**src/rtl/spigpio_master.sv**
```systemverilog
// SPI initiator for the 16-bit GPIO-expander slave.
// Each request is one or two 16-bit frames sent MSB first:
//   frame = {rw, addr[6:0], data[7:0]}
// A read sends the command frame, then a dummy frame to address 0x7F.
// The slave returns the requested byte on miso during the dummy frame.
//
// Handshake: start is sampled only while busy=0. rw/addr/wdata are captured
// in the same cycle. done pulses high for one cycle with busy=0. rdata holds
// the last read result from that done until the next read's done.
//
// Timing, with D = CLK_DIV and C = CS_IDLE, counted from the start cycle t0:
//   - cs falls at t0+1;
//   - rising edge k at t0+1+D*(2k-1), falling edge k at t0+1+2Dk;
//   - cs rises at t0+1+33D, followed by C cycles of cs-high gap.
module spigpio_master #(
  parameter int CLK_DIV = 4,
  parameter int CS_IDLE = 4
) (
  input  logic       clk,
  input  logic       rst_n,
  input  logic       start,
  input  logic       rw,
  input  logic [6:0] addr,
  input  logic [7:0] wdata,
  output logic       busy,
  output logic       done,
  output logic [7:0] rdata,
  output logic       sclk,
  output logic       cs,
  output logic       mosi,
  input  logic       miso
);

  localparam int CNT_MAX = (CLK_DIV > CS_IDLE) ? CLK_DIV : CS_IDLE;
  localparam int CNT_W   = $clog2(CNT_MAX + 1);
  localparam logic [CNT_W-1:0] DIV_LAST = CNT_W'(CLK_DIV - 1);
  localparam logic [CNT_W-1:0] GAP_LAST = CNT_W'(CS_IDLE - 1);
  // Dummy read to an unmapped address; it has no side effect in the slave.
  localparam logic [15:0] DUMMY_FRAME = {1'b1, 7'h7F, 8'h00};

  typedef enum logic [2:0] {
    IDLE    = 3'd0,
    SHIFT_H = 3'd1,
    SHIFT_L = 3'd2,
    HOLD    = 3'd3,
    GAP     = 3'd4,
    DONE    = 3'd5
  } state_t;

  state_t           state;
  state_t           next_state;
  logic [15:0]      frame;     // current frame, shifted left at each falling edge
  logic             phase;     // 0 = command frame, 1 = dummy frame of a read
  logic             is_read;
  logic [4:0]       bit_cnt;   // falling edges completed in this frame, 0..16
  logic [CNT_W-1:0] div_cnt;   // cycles spent in the current sclk phase / gap
  logic [7:0]       cap;       // miso samples of falling edges 9..16

  logic div_end;
  logic gap_end;
  logic last_bit;
  logic chain_dummy;

  assign div_end     = (div_cnt == DIV_LAST);
  assign gap_end     = (div_cnt == GAP_LAST);
  assign last_bit    = (bit_cnt == 5'd15);
  assign chain_dummy = is_read && !phase;

  // State register.
  always_ff @(posedge clk or negedge rst_n) begin
    if (!rst_n) state <= IDLE;
    else        state <= next_state;
  end

  // Next-state logic.
  always_comb begin
    next_state = state;
    case (state)
      IDLE:    if (start)   next_state = SHIFT_L;
      SHIFT_L: if (div_end) next_state = SHIFT_H;
      SHIFT_H: if (div_end) next_state = last_bit ? HOLD : SHIFT_L;
      HOLD:    if (div_end) next_state = GAP;
      GAP:     if (gap_end) next_state = chain_dummy ? SHIFT_L : DONE;
      DONE:                 next_state = IDLE;
      default:              next_state = IDLE;
    endcase
  end

  // Status outputs decoded from the state.
  always_comb begin
    busy = (state != IDLE) && (state != DONE);
    done = (state == DONE);
  end

  // Frame, counters, capture register and registered SPI pins.
  always_ff @(posedge clk or negedge rst_n) begin
    if (!rst_n) begin
      frame   <= '0;
      phase   <= 1'b0;
      is_read <= 1'b0;
      bit_cnt <= '0;
      div_cnt <= '0;
      cap     <= '0;
      rdata   <= '0;
      sclk    <= 1'b0;
      cs      <= 1'b1;
      mosi    <= 1'b0;
    end else begin
      // The divider restarts whenever the state changes, i.e. at every sclk toggle.
      if (state == IDLE || next_state != state) div_cnt <= '0;
      else                                      div_cnt <= div_cnt + 1'b1;

      case (state)
        IDLE: begin
          if (start) begin
            frame   <= rw ? {1'b1, addr, 8'h00} : {1'b0, addr, wdata};
            is_read <= rw;
            phase   <= 1'b0;
            bit_cnt <= '0;
            cs      <= 1'b0;
            sclk    <= 1'b0;
            mosi    <= rw;
          end
        end
        SHIFT_L: begin
          // First cycle after falling edge k; the slave's byte arrives on k = 9..16.
          if (div_cnt == '0 && bit_cnt >= 5'd9) cap <= {cap[6:0], miso};
          if (div_end) sclk <= 1'b1;
        end
        SHIFT_H: begin
          if (div_end) begin
            sclk    <= 1'b0;
            bit_cnt <= bit_cnt + 5'd1;
            frame   <= {frame[14:0], 1'b0};
            if (!last_bit) mosi <= frame[14];
          end
        end
        HOLD: begin
          // Falling edge 16 lands here rather than in SHIFT_L.
          if (div_cnt == '0 && bit_cnt >= 5'd9) cap <= {cap[6:0], miso};
          if (div_end) begin
            cs   <= 1'b1;
            mosi <= 1'b0;
          end
        end
        GAP: begin
          if (gap_end) begin
            if (chain_dummy) begin
              frame   <= DUMMY_FRAME;
              phase   <= 1'b1;
              bit_cnt <= '0;
              cs      <= 1'b0;
              mosi    <= DUMMY_FRAME[15];
            end else if (is_read) begin
              rdata <= cap;
            end
          end
        end
        default: ;
      endcase
    end
  end

endmodule

```
**config.mk**
```make
export PLATFORM = ihp-sg13g2
export DESIGN_NAME = spigpio_master
export DESIGN_NICKNAME = d
export VERILOG_FILES = /design/src/rtl/spigpio_master.sv
export SDC_FILE = /design/constraint.sdc
export NUM_CORES = 1
export LEC_CHECK = 0
export ABC_AREA = 1
export BUFFER_PORTS_ARGS = -buffer_cell sg13g2_buf_1
export CAP_MARGIN = 0
export CORE_MARGIN = 22
export CORE_UTILIZATION = 51
export CTS_CLUSTER_DIAMETER = 80
export DETAILED_ROUTE_END_ITERATION = 12
export PLACE_DENSITY_LB_ADDON = 0.2
export SYNTH_ARGS = -nofsm -noshare
export SYNTH_HDL_FRONTEND = slang
export SYNTH_SLANG_ARGS = --single-unit
```
**constraint.sdc**
```tcl
create_clock -name clk -period 1.3 [get_ports clk]
set_clock_uncertainty 0.2 [all_clocks]
set_input_delay 0.195 -clock clk [delete_from_list [all_inputs] [get_ports clk]]
set_output_delay 0.195 -clock clk [all_outputs]
set_load 0.05 [all_outputs]
```
==> impl_metrics.csv, run 1 <==
group,metric,value,unit
sta,rsz0062_at_grt,"yes",
pwr,seq_power_share,53.7,%
floorplanning,coreArea,7680,um^2
logic_synthesis,yosysSeqAreaShare,57.5,%
route,first_iter_violations,140,
global_routing,grt_pass1_wl,12400,um
route,postRouteAntennaNets,0,
final_layout,seq_area,2310,um^2
logic_synthesis,synth-simple-area-share,21.3,%
pwr,power_density,896,nW/um^2
floorplanning,nWellTaps,0,
clock_network,clk_pin_slew,50,ps
global_routing,grt_pass1_vias,2093,
critical_path,critical_path_class,"reg2reg",
route,avgViaCountPerCell,5.52,
floorplanning,ios,33,
logic_synthesis,synth_area_per_cell,15.8,um^2
sta,setup_ws,-76.1,ps
pwr,internal_power,3.63,mW
clock_network,clk_latency,230,ps
placement,dp_cells,338,
logic_synthesis,synth_comb_area_leader,"simple AND/OR/NAND/NOR gates",
critical_path,cp-start-kind,"flip-flop",
sta,holdWs,25.4,ps
pwr,clkPwrFrac,12.6,%
sta,period_share,106,%
route,drt-wirelength-per-cell,21.2,um
logic_synthesis,synth_flop_cell,"dfrbpq_1",
logic_synthesis,synthesis.area,4000,um^2
final_layout,multi_input_area,1590,um^2
logic_synthesis,syn_nets,274,
logic_synthesis,synth_xor_area_share,0.363,%
clock_network,clock_path_buffers,2,
clock_network,htree_levels,3,
logic_synthesis,ys_warn_count,1,
floorplanning,die_width,133,um
floorplanning,die_area,17600,um^2
sta,fin_tns_setup,-767,ps
pwr,switching_share,27.2,%
logic_synthesis,synth_cell_types,22,
clock_network,clock_sinks,47,
sta,tightest_slew,234,ps
floorplanning,start_util,52.2,%
critical_path,cp.required,1190,ps
pwr,ir_worst_vdd,9380,uV
route,vias,2121,
global_routing,overflow,0,
route,drc,0,
floorplanning,std_cell_rows,23,
sta,min_period,1380,ps
pwr,power_frac_comb,33.7,%
global_routing,track_usage,6.20,%
final_layout,final_cells,384,
global_routing,grt_max_degree,9,
clock_network,cts_made_buffers,9,
sta,drv_fanout,0,
placement,gp_congestion,0.494,
placement,hpwl,5610,um
final_layout,fillers,357,
pwr,p_sw,1.36,mW
route,first_pass_iters,4,
logic_synthesis,synth_compound_area_share,14.2,%
global_routing,antenna_found_initial,0,
floorplanning,die_h,133,um
final_layout,area_growth,39.0,%
sta,setup_viol,22,
final_layout,stdcell_area,5560,um^2
pwr,p_total,4.99,mW
status,status,"finished with violations",
sta,slew-limit-headroom,90.7,%
final_layout,antenna_cells,0,
logic_synthesis,syn_inst,254,
worst_hold_path,holdCritPathClass,"in2reg",
sta,slew_violations,0,
status,violations,"setup timing",
placement,place_area,4760,um^2
sta,fmax,727,MHz
clock_network,cts_tree,"built",
placement,port_buffers,32,
clock_network,root_buffer,"buf_4",
pwr,power.leakage,171,nW
route,routed_wl,8150,um
sta,hold_viol,0,
final_layout,drive_gt1_share,21.9,%
critical_path,path_max_fanout,6,
critical_path,crit_arrival,1270,ps
final_layout,layout.nets,399,
logic_synthesis,ys_ff_latch,47,
critical_path,end_kind,"flip-flop",
job,drv_cap,0,
logic_synthesis,synthMuxAreaShare,0.453,%
==> what timing repair did <==
action                     CTS  global route
setup buffers                6            15
setup endpoints to repair   14            38
pin swaps                    6            18
hold buffers                12             0
gates resized for setup     11            43
hold endpoints to repair    12             0
==> Yosys cell counts (2+ instances only) <==
master,count,area [um^2]
nand2_1,53,385
dfrbpq_1,47,2300
o21ai_1,33,299
inv_1,29,158
nor2_1,20,145
a21oi_1,14,127
a22oi_1,13,141
nand3_1,6,54.4
nor3_1,6,54.4
buf_1,5,36.3
nor2b_1,5,45.4
nand4_1,4,43.5
nor2_2,4,43.5
nand2_2,3,32.7
nand2b_1,3,27.2
buf_4,2,29.0
inv_2,2,14.5
==> cells by family after synthesis <==
family / after synthesis
XOR/XNOR: 1
multiplexers: 1
flip-flops: 47
AND/OR/NAND/NOR: 106
buffers and inverters: 39
AO/OA/AOI/OAI: 60
==> power groups by stage <==
stage	registers, mW	logic (mW)	clock network [mW]
after floorplan	2.70	0.800	0
after global placement	2.67	1.23	0
after detailed placement	2.69	1.25	0
after CTS	2.67	1.34	0.640
after global routing	2.71	1.84	0.689
final	2.68	1.68	0.629
==> worst max-delay path: stages (launching register included) <==
cell	delay, ps
dfrbpq_1	220
nand3_1	110
buf_2	130
nor2_2	80
nor2_2	50
nand2_2	40
nand2_2	110
buf_8	130
buf_16	80
o21ai_1	100
==> worst paths after layout <==
| kind | from | endpoint | slack [ps] | cells past startpoint |
|---|---|---|---|---|
| min reg2reg | rdata[4] | rdata[4] | 90 | 2 |
| max reg2reg | div_cnt[1] | frame[1] | -80 | 9 |
| max | div_cnt[1] | frame[1] | -80 | 9 |
| min in group asynchronous | rst_n | frame[12] | 60 | 1 |
| max in group asynchronous | rst_n | state[2] | 540 | 2 |
| min | addr[3] | frame[11] | 30 | 5 |
==> cells in the final DEF (no fill, tap or decap), drive strengths merged <==
master,netlist,layout
dlygate4sd3,0,12
nor3,6,6
buf,8,125
a22oi,13,13
inv,31,32
nor4,1,1
nand2b,3,3
nand2,56,56
o21ai,33,33
nor2b,6,6
nand4,4,4
a21oi,14,14
mux2,1,1
dfrbpq,47,47
xnor2,1,1
nand3,6,6
nor2,24,24
==> registers in the layout, indices dropped and copies added, names as in the netlist, 3 cells and up <==
register and cells:
bit_cnt 5, cap 8, div_cnt 3, frame 15, rdata 8, state 3
==> layer usage <==
layer,vias to the layer above,GRT usage (%),wire length (um),share of wire [%]
Metal5,-,0,0,0
Metal4,0,0,227,2.8
Metal3,50,8.87,3150,39
Metal2,939,16.9,4770,59
Metal1,1132,-,-,-
==> stage by stage <==
step | util, % | setup slack (ps)
global route | 72.5 | -146
floorplan | - | -21.0
global placement | 61.9 | 32.7
finish | 72.5 | -76.1
detailed placement | 61.9 | -26.8
CTS | 67.9 | -12.9
==> layout make-up <==
class / count / area share, %
timing repair buffer: 122 / 23.5
clock buffer: 15 / 3.13
clock inverter: 1 / 0.0978
inverter: 31 / 3.33
multi-input combinational: 168 / 28.5
sequential: 47 / 41.5
Power figures use the tool's default switching activity.
==> run 2, diff against run 1 <==
--- a/config.mk
+++ b/config.mk
@@ -16,3 +16,4 @@
 export SYNTH_ARGS = -nofsm -noshare
 export SYNTH_HDL_FRONTEND = slang
 export SYNTH_SLANG_ARGS = --single-unit
+export TNS_END_PERCENT = 30
==> run 2 against run 1 <==
Against the previous run:
- the run still ends with setup timing unresolved
- first-iteration DRC count fell by 11%
- clock power barely moved
- combinational power is essentially flat
- power down 0.49%
- die area is the same
- flip-flop and latch count unchanged
- critical path depth increased by 1
- largest power group unchanged
- highest routed layer unchanged
==> impl_metrics.csv, run 2 (synthesized netlist as in run 1, its figures left out) <==
group,metric,value,unit
route,avgViaCountPerCell,5.45,
route,routed_wl,7870,um
pwr,switching_share,27.0,%
critical_path,cp-start-kind,"flip-flop",
floorplanning,ios,33,
clock_network,cts_tree,"built",
floorplanning,nWellTaps,0,
placement,post-place-ws,-26.8,ps
global_routing,antenna_found_initial,0,
worst_hold_path,hold_depth,5,
final_layout,final_cell_mix,"82 x buf_1, 44 x dfrbpq_1, 43 x nand2_1",
clock_network,root_buffer,"buf_4",
worst_hold_path,holdCritPathClass,"in2reg",
critical_path,critical_path_class,"reg2reg",
route,first_iter_violations,124,
final_layout,regMostFlops,"frame",
route,route.metal3.wl,3130,um
global_routing,track_usage,6.20,%
pwr,seq_power_share,53.9,%
worst_hold_path,hold_path.startpoint,"addr[3]",
route,metal2Wirelength,4610,um
floorplanning,start_util,52.2,%
final_layout,final_util,71.6,%
global_routing,grt_pass1_vias,2092,
final_layout,top_regs,"frame x15, cap x8, rdata x8",
sta,setup_viol,21,
critical_path,end_kind,"flip-flop",
sta,holdWs,24.2,ps
sta,drv_fanout,0,
critical_path,rr_worst_depth,10,
final_layout,drive_gt1_share,20.8,%
placement,gp_congestion,0.494,
status,violations,"setup timing",
job,drv_cap,0,
final_layout,layout.nets,394,
placement,port_buffers,32,
sta,min_period,1370,ps
final_layout,area_growth,37.2,%
final_layout,mostFrequentLayoutCell,"buf_1",
pwr,power_frac_comb,33.5,%
critical_path,cp.required,1190,ps
clock_network,htree_levels,3,
pwr,power_density,903,nW/um^2
route,wl_metal4,127,um
sta,hold_viol,0,
critical_path,crit_arrival,1260,ps
status,status,"finished with violations",
clock_network,cts_made_buffers,9,
global_routing,overflow,0,
clock_network,clock_path_buffers,2,
final_layout,final_cells,379,
clock_network,clk_pin_slew,50,ps
pwr,internal_power,3.62,mW
pwr,ir_worst_vdd,9670,uV
sta,slew-limit-headroom,91.0,%
floorplanning,die_area,17600,um^2
floorplanning,die_h,133,um
sta,rsz0062_at_grt,"yes",
sta,fin_tns_setup,-586,ps
critical_path,reg2reg_from,"div_cnt[2]",
global_routing,grt_max_degree,9,
route,vias,2067,
clock_network,clk_latency,230,ps
route,drc,0,
final_layout,antenna_cells,0,
floorplanning,std_cell_rows,23,
critical_path,r2r-end,"frame[1]",
sta,setup_ws,-70.4,ps
sta,period_share,105,%
clock_network,clock_sinks,47,
final_layout,largest_register_ffs,15,
sta,fmax,730,MHz
route,postRouteAntennaNets,0,
sta,slew_violations,0,
critical_path,r2r_setup_slack,-70,ps
global_routing,grt_pass1_wl,12400,um
floorplanning,coreArea,7680,um^2
floorplanning,die_width,133,um
route,drt-wirelength-per-cell,20.8,um
pwr,power.leakage,175,nW
placement,dp_cells,338,
placement,hpwl,5610,um
pwr,p_sw,1.34,mW
pwr,clkPwrFrac,12.7,%
critical_path,path_max_fanout,6,
worst_hold_path,hold-path-endpoint,"frame[11]",
route,first_pass_iters,4,
sta,tightest_slew,227,ps
run 2: area by class of cell:
type / instances / area (um^2)
clock buffer: 15 / 174
clock inverter: 1 / 5.44
fill: 361 / 2180
inverter: 31 / 185
multi-input combinational: 168 / 1570
sequential: 47 / 2310
timing repair buffer: 117 / 1250
run 2: critical path, stage by stage, from the launching register on:
cell and delay, ps:
dfrbpq_1 190, inv_2 40, nand3_1 100, buf_2 130
nor2_2 80, nor2_2 50, nand2_2 40, nand2_2 100
buf_8 130, buf_16 80, o21ai_1 100
run 2: per-stage QoR:
step | area [um^2] | power [mW]
after global placement | 4760 | 3.90
after detailed placement | 4760 | 3.94
after floorplan | 4070 | 3.50
final | 5490 | 4.96
after CTS | 5220 | 4.65
after global routing | 5490 | 5.21
run 2: power by group through the flow:
stage | Sequential (mW) | Combinational [mW] | Clock (mW)
after floorplan | 2.70 | 0.800 | 0
after global placement | 2.67 | 1.23 | 0
after detailed placement | 2.69 | 1.25 | 0
after CTS | 2.67 | 1.34 | 0.640
after global routing | 2.70 | 1.82 | 0.689
final | 2.67 | 1.66 | 0.628
run 2: routing by layer:
layer / global-route usage (%) / up-vias / part of all wire (%)
Metal5: 0 / - / 0
Metal4: 0 / 0 / 1.6
Metal3: 8.87 / 34 / 40
Metal2: 16.9 / 909 / 59
Metal1: - / 1124 / -
run 2: what timing repair did:
action                                  in CTS  in global routing
setup buffers                                6                  9
gates resized for setup                     11                 37
endpoints found under the setup margin      14                 38
endpoints found under the hold margin       12                  0
hold buffers                                12                  0
pin swaps                                    6                 15
run 2: how the worst max path moves through the flow:
| stage | from | to | slack [ps] |
|---|---|---|---|
| 5_1_grt | state[1] | frame[14] | -140 |
| 2_1_floorplan | state[2] | bit_cnt[3] | -20 |
| 3_5_place_dp | state[0] | frame[1] | -30 |
| 4_1_cts | state[2] | bit_cnt[1] | -10 |
| 3_3_place_gp | state[0] | frame[1] | 30 |
| 6_report | div_cnt[2] | frame[1] | -70 |
==> run 3, diff against run 2 <==
--- a/config.mk
+++ b/config.mk
@@ -13,7 +13,8 @@
 export CTS_CLUSTER_DIAMETER = 80
 export DETAILED_ROUTE_END_ITERATION = 12
 export PLACE_DENSITY_LB_ADDON = 0.2
+export SKIP_CTS_REPAIR_TIMING = 1
 export SYNTH_ARGS = -nofsm -noshare
 export SYNTH_HDL_FRONTEND = slang
 export SYNTH_SLANG_ARGS = --single-unit
-export TNS_END_PERCENT = 30
+export TNS_END_PERCENT = 50
==> run 3 against run 2 <==
Against the previous run:
- the flow finishes with violations (hold timing, setup timing)
- power fell by 5.4%
- routed wire length fell by 6.0%
- global-route usage fell by 0.36 points
- die area did not move
- via count fell by 2.1%
- cell area fell by 4.5%
- critical path type unchanged
- largest cell class unchanged
==> impl_metrics.csv, run 3 (synthesized netlist as in run 1, its figures left out) <==
group,metric,value,unit
floorplanning,ios,33,
clock_network,cts_tree,"built",
route,drt-wirelength-per-cell,19.8,um
sta,fin_tns_setup,-601,ps
final_layout,final_cell_mix,"85 x buf_1, 48 x nand2_1, 42 x dfrbpq_1",
sta,fmax,744,MHz
sta,tightest_slew,227,ps
clock_network,htree_levels,3,
critical_path,r2r_setup_slack,-40,ps
route,avgViaCountPerCell,5.42,
floorplanning,die_h,133,um
route,route.metal3.wl,3050,um
critical_path,rr_worst_depth,10,
route,first_iter_violations,127,
placement,port_buffers,32,
floorplanning,std_cell_rows,23,
critical_path,crit_arrival,1260,ps
critical_path,crit_chain,"nor2_2 -> inv_1 -> nor2_2 -> nand3_1 -> nand2_2 -> nand2_2 -> buf_2 -> nor2b_1 -> nor2_1 -> nor2_1",
route,drc,0,
critical_path,max_stage_delay,210,ps
pwr,power.leakage,183,nW
pwr,power_density,894,nW/um^2
floorplanning,start_util,52.2,%
route,vias,2023,
pwr,p_total,4.69,mW
worst_hold_path,hold_depth,3,
critical_path,path_max_fanout,6,
pwr,p_sw,1.24,mW
final_layout,area_growth,31.1,%
clock_network,root_buffer,"buf_4",
clock_network,clock_sinks,47,
floorplanning,nWellTaps,0,
clock_network,clock_path_buffers,2,
route,metal2Wirelength,4100,um
critical_path,slowest_stage,"dfrbpq_2",
global_routing,grt_pass1_vias,2011,
sta,hold_viol,2,
sta,period_share,103,%
floorplanning,die_width,133,um
global_routing,grt_max_degree,9,
route,wl_metal4,247,um
route,first_pass_iters,4,
final_layout,layout.nets,388,
final_layout,stdcell_area,5250,um^2
route,routed_wl,7400,um
pwr,power_frac_comb,29.8,%
final_layout,mostFrequentLayoutCell,"buf_1",
sta,slew-limit-headroom,90.9,%
sta,setup_viol,19,
clock_network,clk_pin_slew,50,ps
critical_path,reg2reg_from,"state[1]",
floorplanning,coreArea,7680,um^2
critical_path,cp-start-kind,"flip-flop",
placement,gp_congestion,0.494,
sta,rsz0062_at_grt,"yes",
pwr,clkPwrFrac,13.3,%
clock_network,clk_latency,230,ps
sta,min_period,1340,ps
status,status,"finished with violations",
placement,place_area,4760,um^2
global_routing,overflow,0,
pwr,seq_power_share,56.9,%
pwr,switching_share,26.4,%
final_layout,regMostFlops,"frame",
placement,hpwl,5610,um
final_layout,antenna_cells,0,
route,postRouteAntennaNets,0,
sta,slew_violations,0,
global_routing,antenna_found_initial,0,
sta,setup_ws,-44.4,ps
status,violations,"hold timing, setup timing",
global_routing,track_usage,5.84,%
pwr,ir_worst_vdd,9720,uV
critical_path,critical_path_class,"reg2reg",
worst_hold_path,hold-path-endpoint,"frame[2]",
pwr,internal_power,3.46,mW
final_layout,largest_register_ffs,15,
critical_path,cp.required,1210,ps
sta,drv_fanout,0,
critical_path,r2r-end,"bit_cnt[1]",
job,drv_cap,0,
placement,dp_cells,338,
final_layout,drive_gt1_share,16.9,%
sta,holdWs,-14.2,ps
final_layout,top_regs,"frame x15, cap x8, rdata x8",
critical_path,end_kind,"flip-flop",
global_routing,grt_pass1_wl,11700,um
clock_network,cts_made_buffers,9,
final_layout,final_cells,373,
worst_hold_path,hold_path.startpoint,"wdata[2]",
floorplanning,die_area,17600,um^2
worst_hold_path,holdCritPathClass,"in2reg",
==> run 3: worst max path at each step <==
stage / start / to / slack (ps)
6_report: state[1] / bit_cnt[1] / -40
5_1_grt: state[1] / bit_cnt[1] / -160
4_1_cts: state[0] / done / -90
3_5_place_dp: state[0] / frame[1] / -30
3_3_place_gp: state[0] / frame[1] / 30
2_1_floorplan: state[2] / bit_cnt[3] / -20
==> run 3: layout make-up <==
cell class / count / area (um^2)
repair buffers: 111 / 1070
fillers: 381 / 2430
inverters: 31 / 183
clock buffers: 15 / 174
clock inverters: 1 / 5.44
multi-input cells: 168 / 1510
flip-flops and latches: 47 / 2310
==> run 3: power groups by stage <==
stage | combinational [mW] | clock (mW) | sequential (mW)
final | 1.40 | 0.624 | 2.67
after global routing | 1.56 | 0.692 | 2.70
after CTS | 1.26 | 0.640 | 2.67
after detailed placement | 1.25 | 0 | 2.69
after global placement | 1.23 | 0 | 2.67
after floorplan | 0.800 | 0 | 2.70
==> run 3: worst max-delay path: cells and delay by family, from the launching register on <==
family / cells / cell delay [ps]
buffers and inverters: 2 / 180
flip-flops: 1 / 210
AND/OR/NAND/NOR: 8 / 650
==> run 3: layer usage <==
layer	up-vias	part of all wire (%)	GRT usage, %
Metal1	1112	-	-
Metal5	-	0.054	0
Metal4	2	3.3	0
Metal3	38	41	8.73
Metal2	871	55	15.4
==> run 3: stage by stage <==
| step | utilization (%) | setup WS [ps] | hold slack (ps) |
|---|---|---|---|
| floorplan | - | -21.0 | 63.3 |
| global placement | 61.9 | 32.7 | 76.1 |
| detailed placement | 61.9 | -26.8 | 78.9 |
| CTS | 64.3 | -85.3 | -62.2 |
| global route | 68.4 | -160 | -3.06 |
| finish | 68.4 | -44.4 | -14.2 |
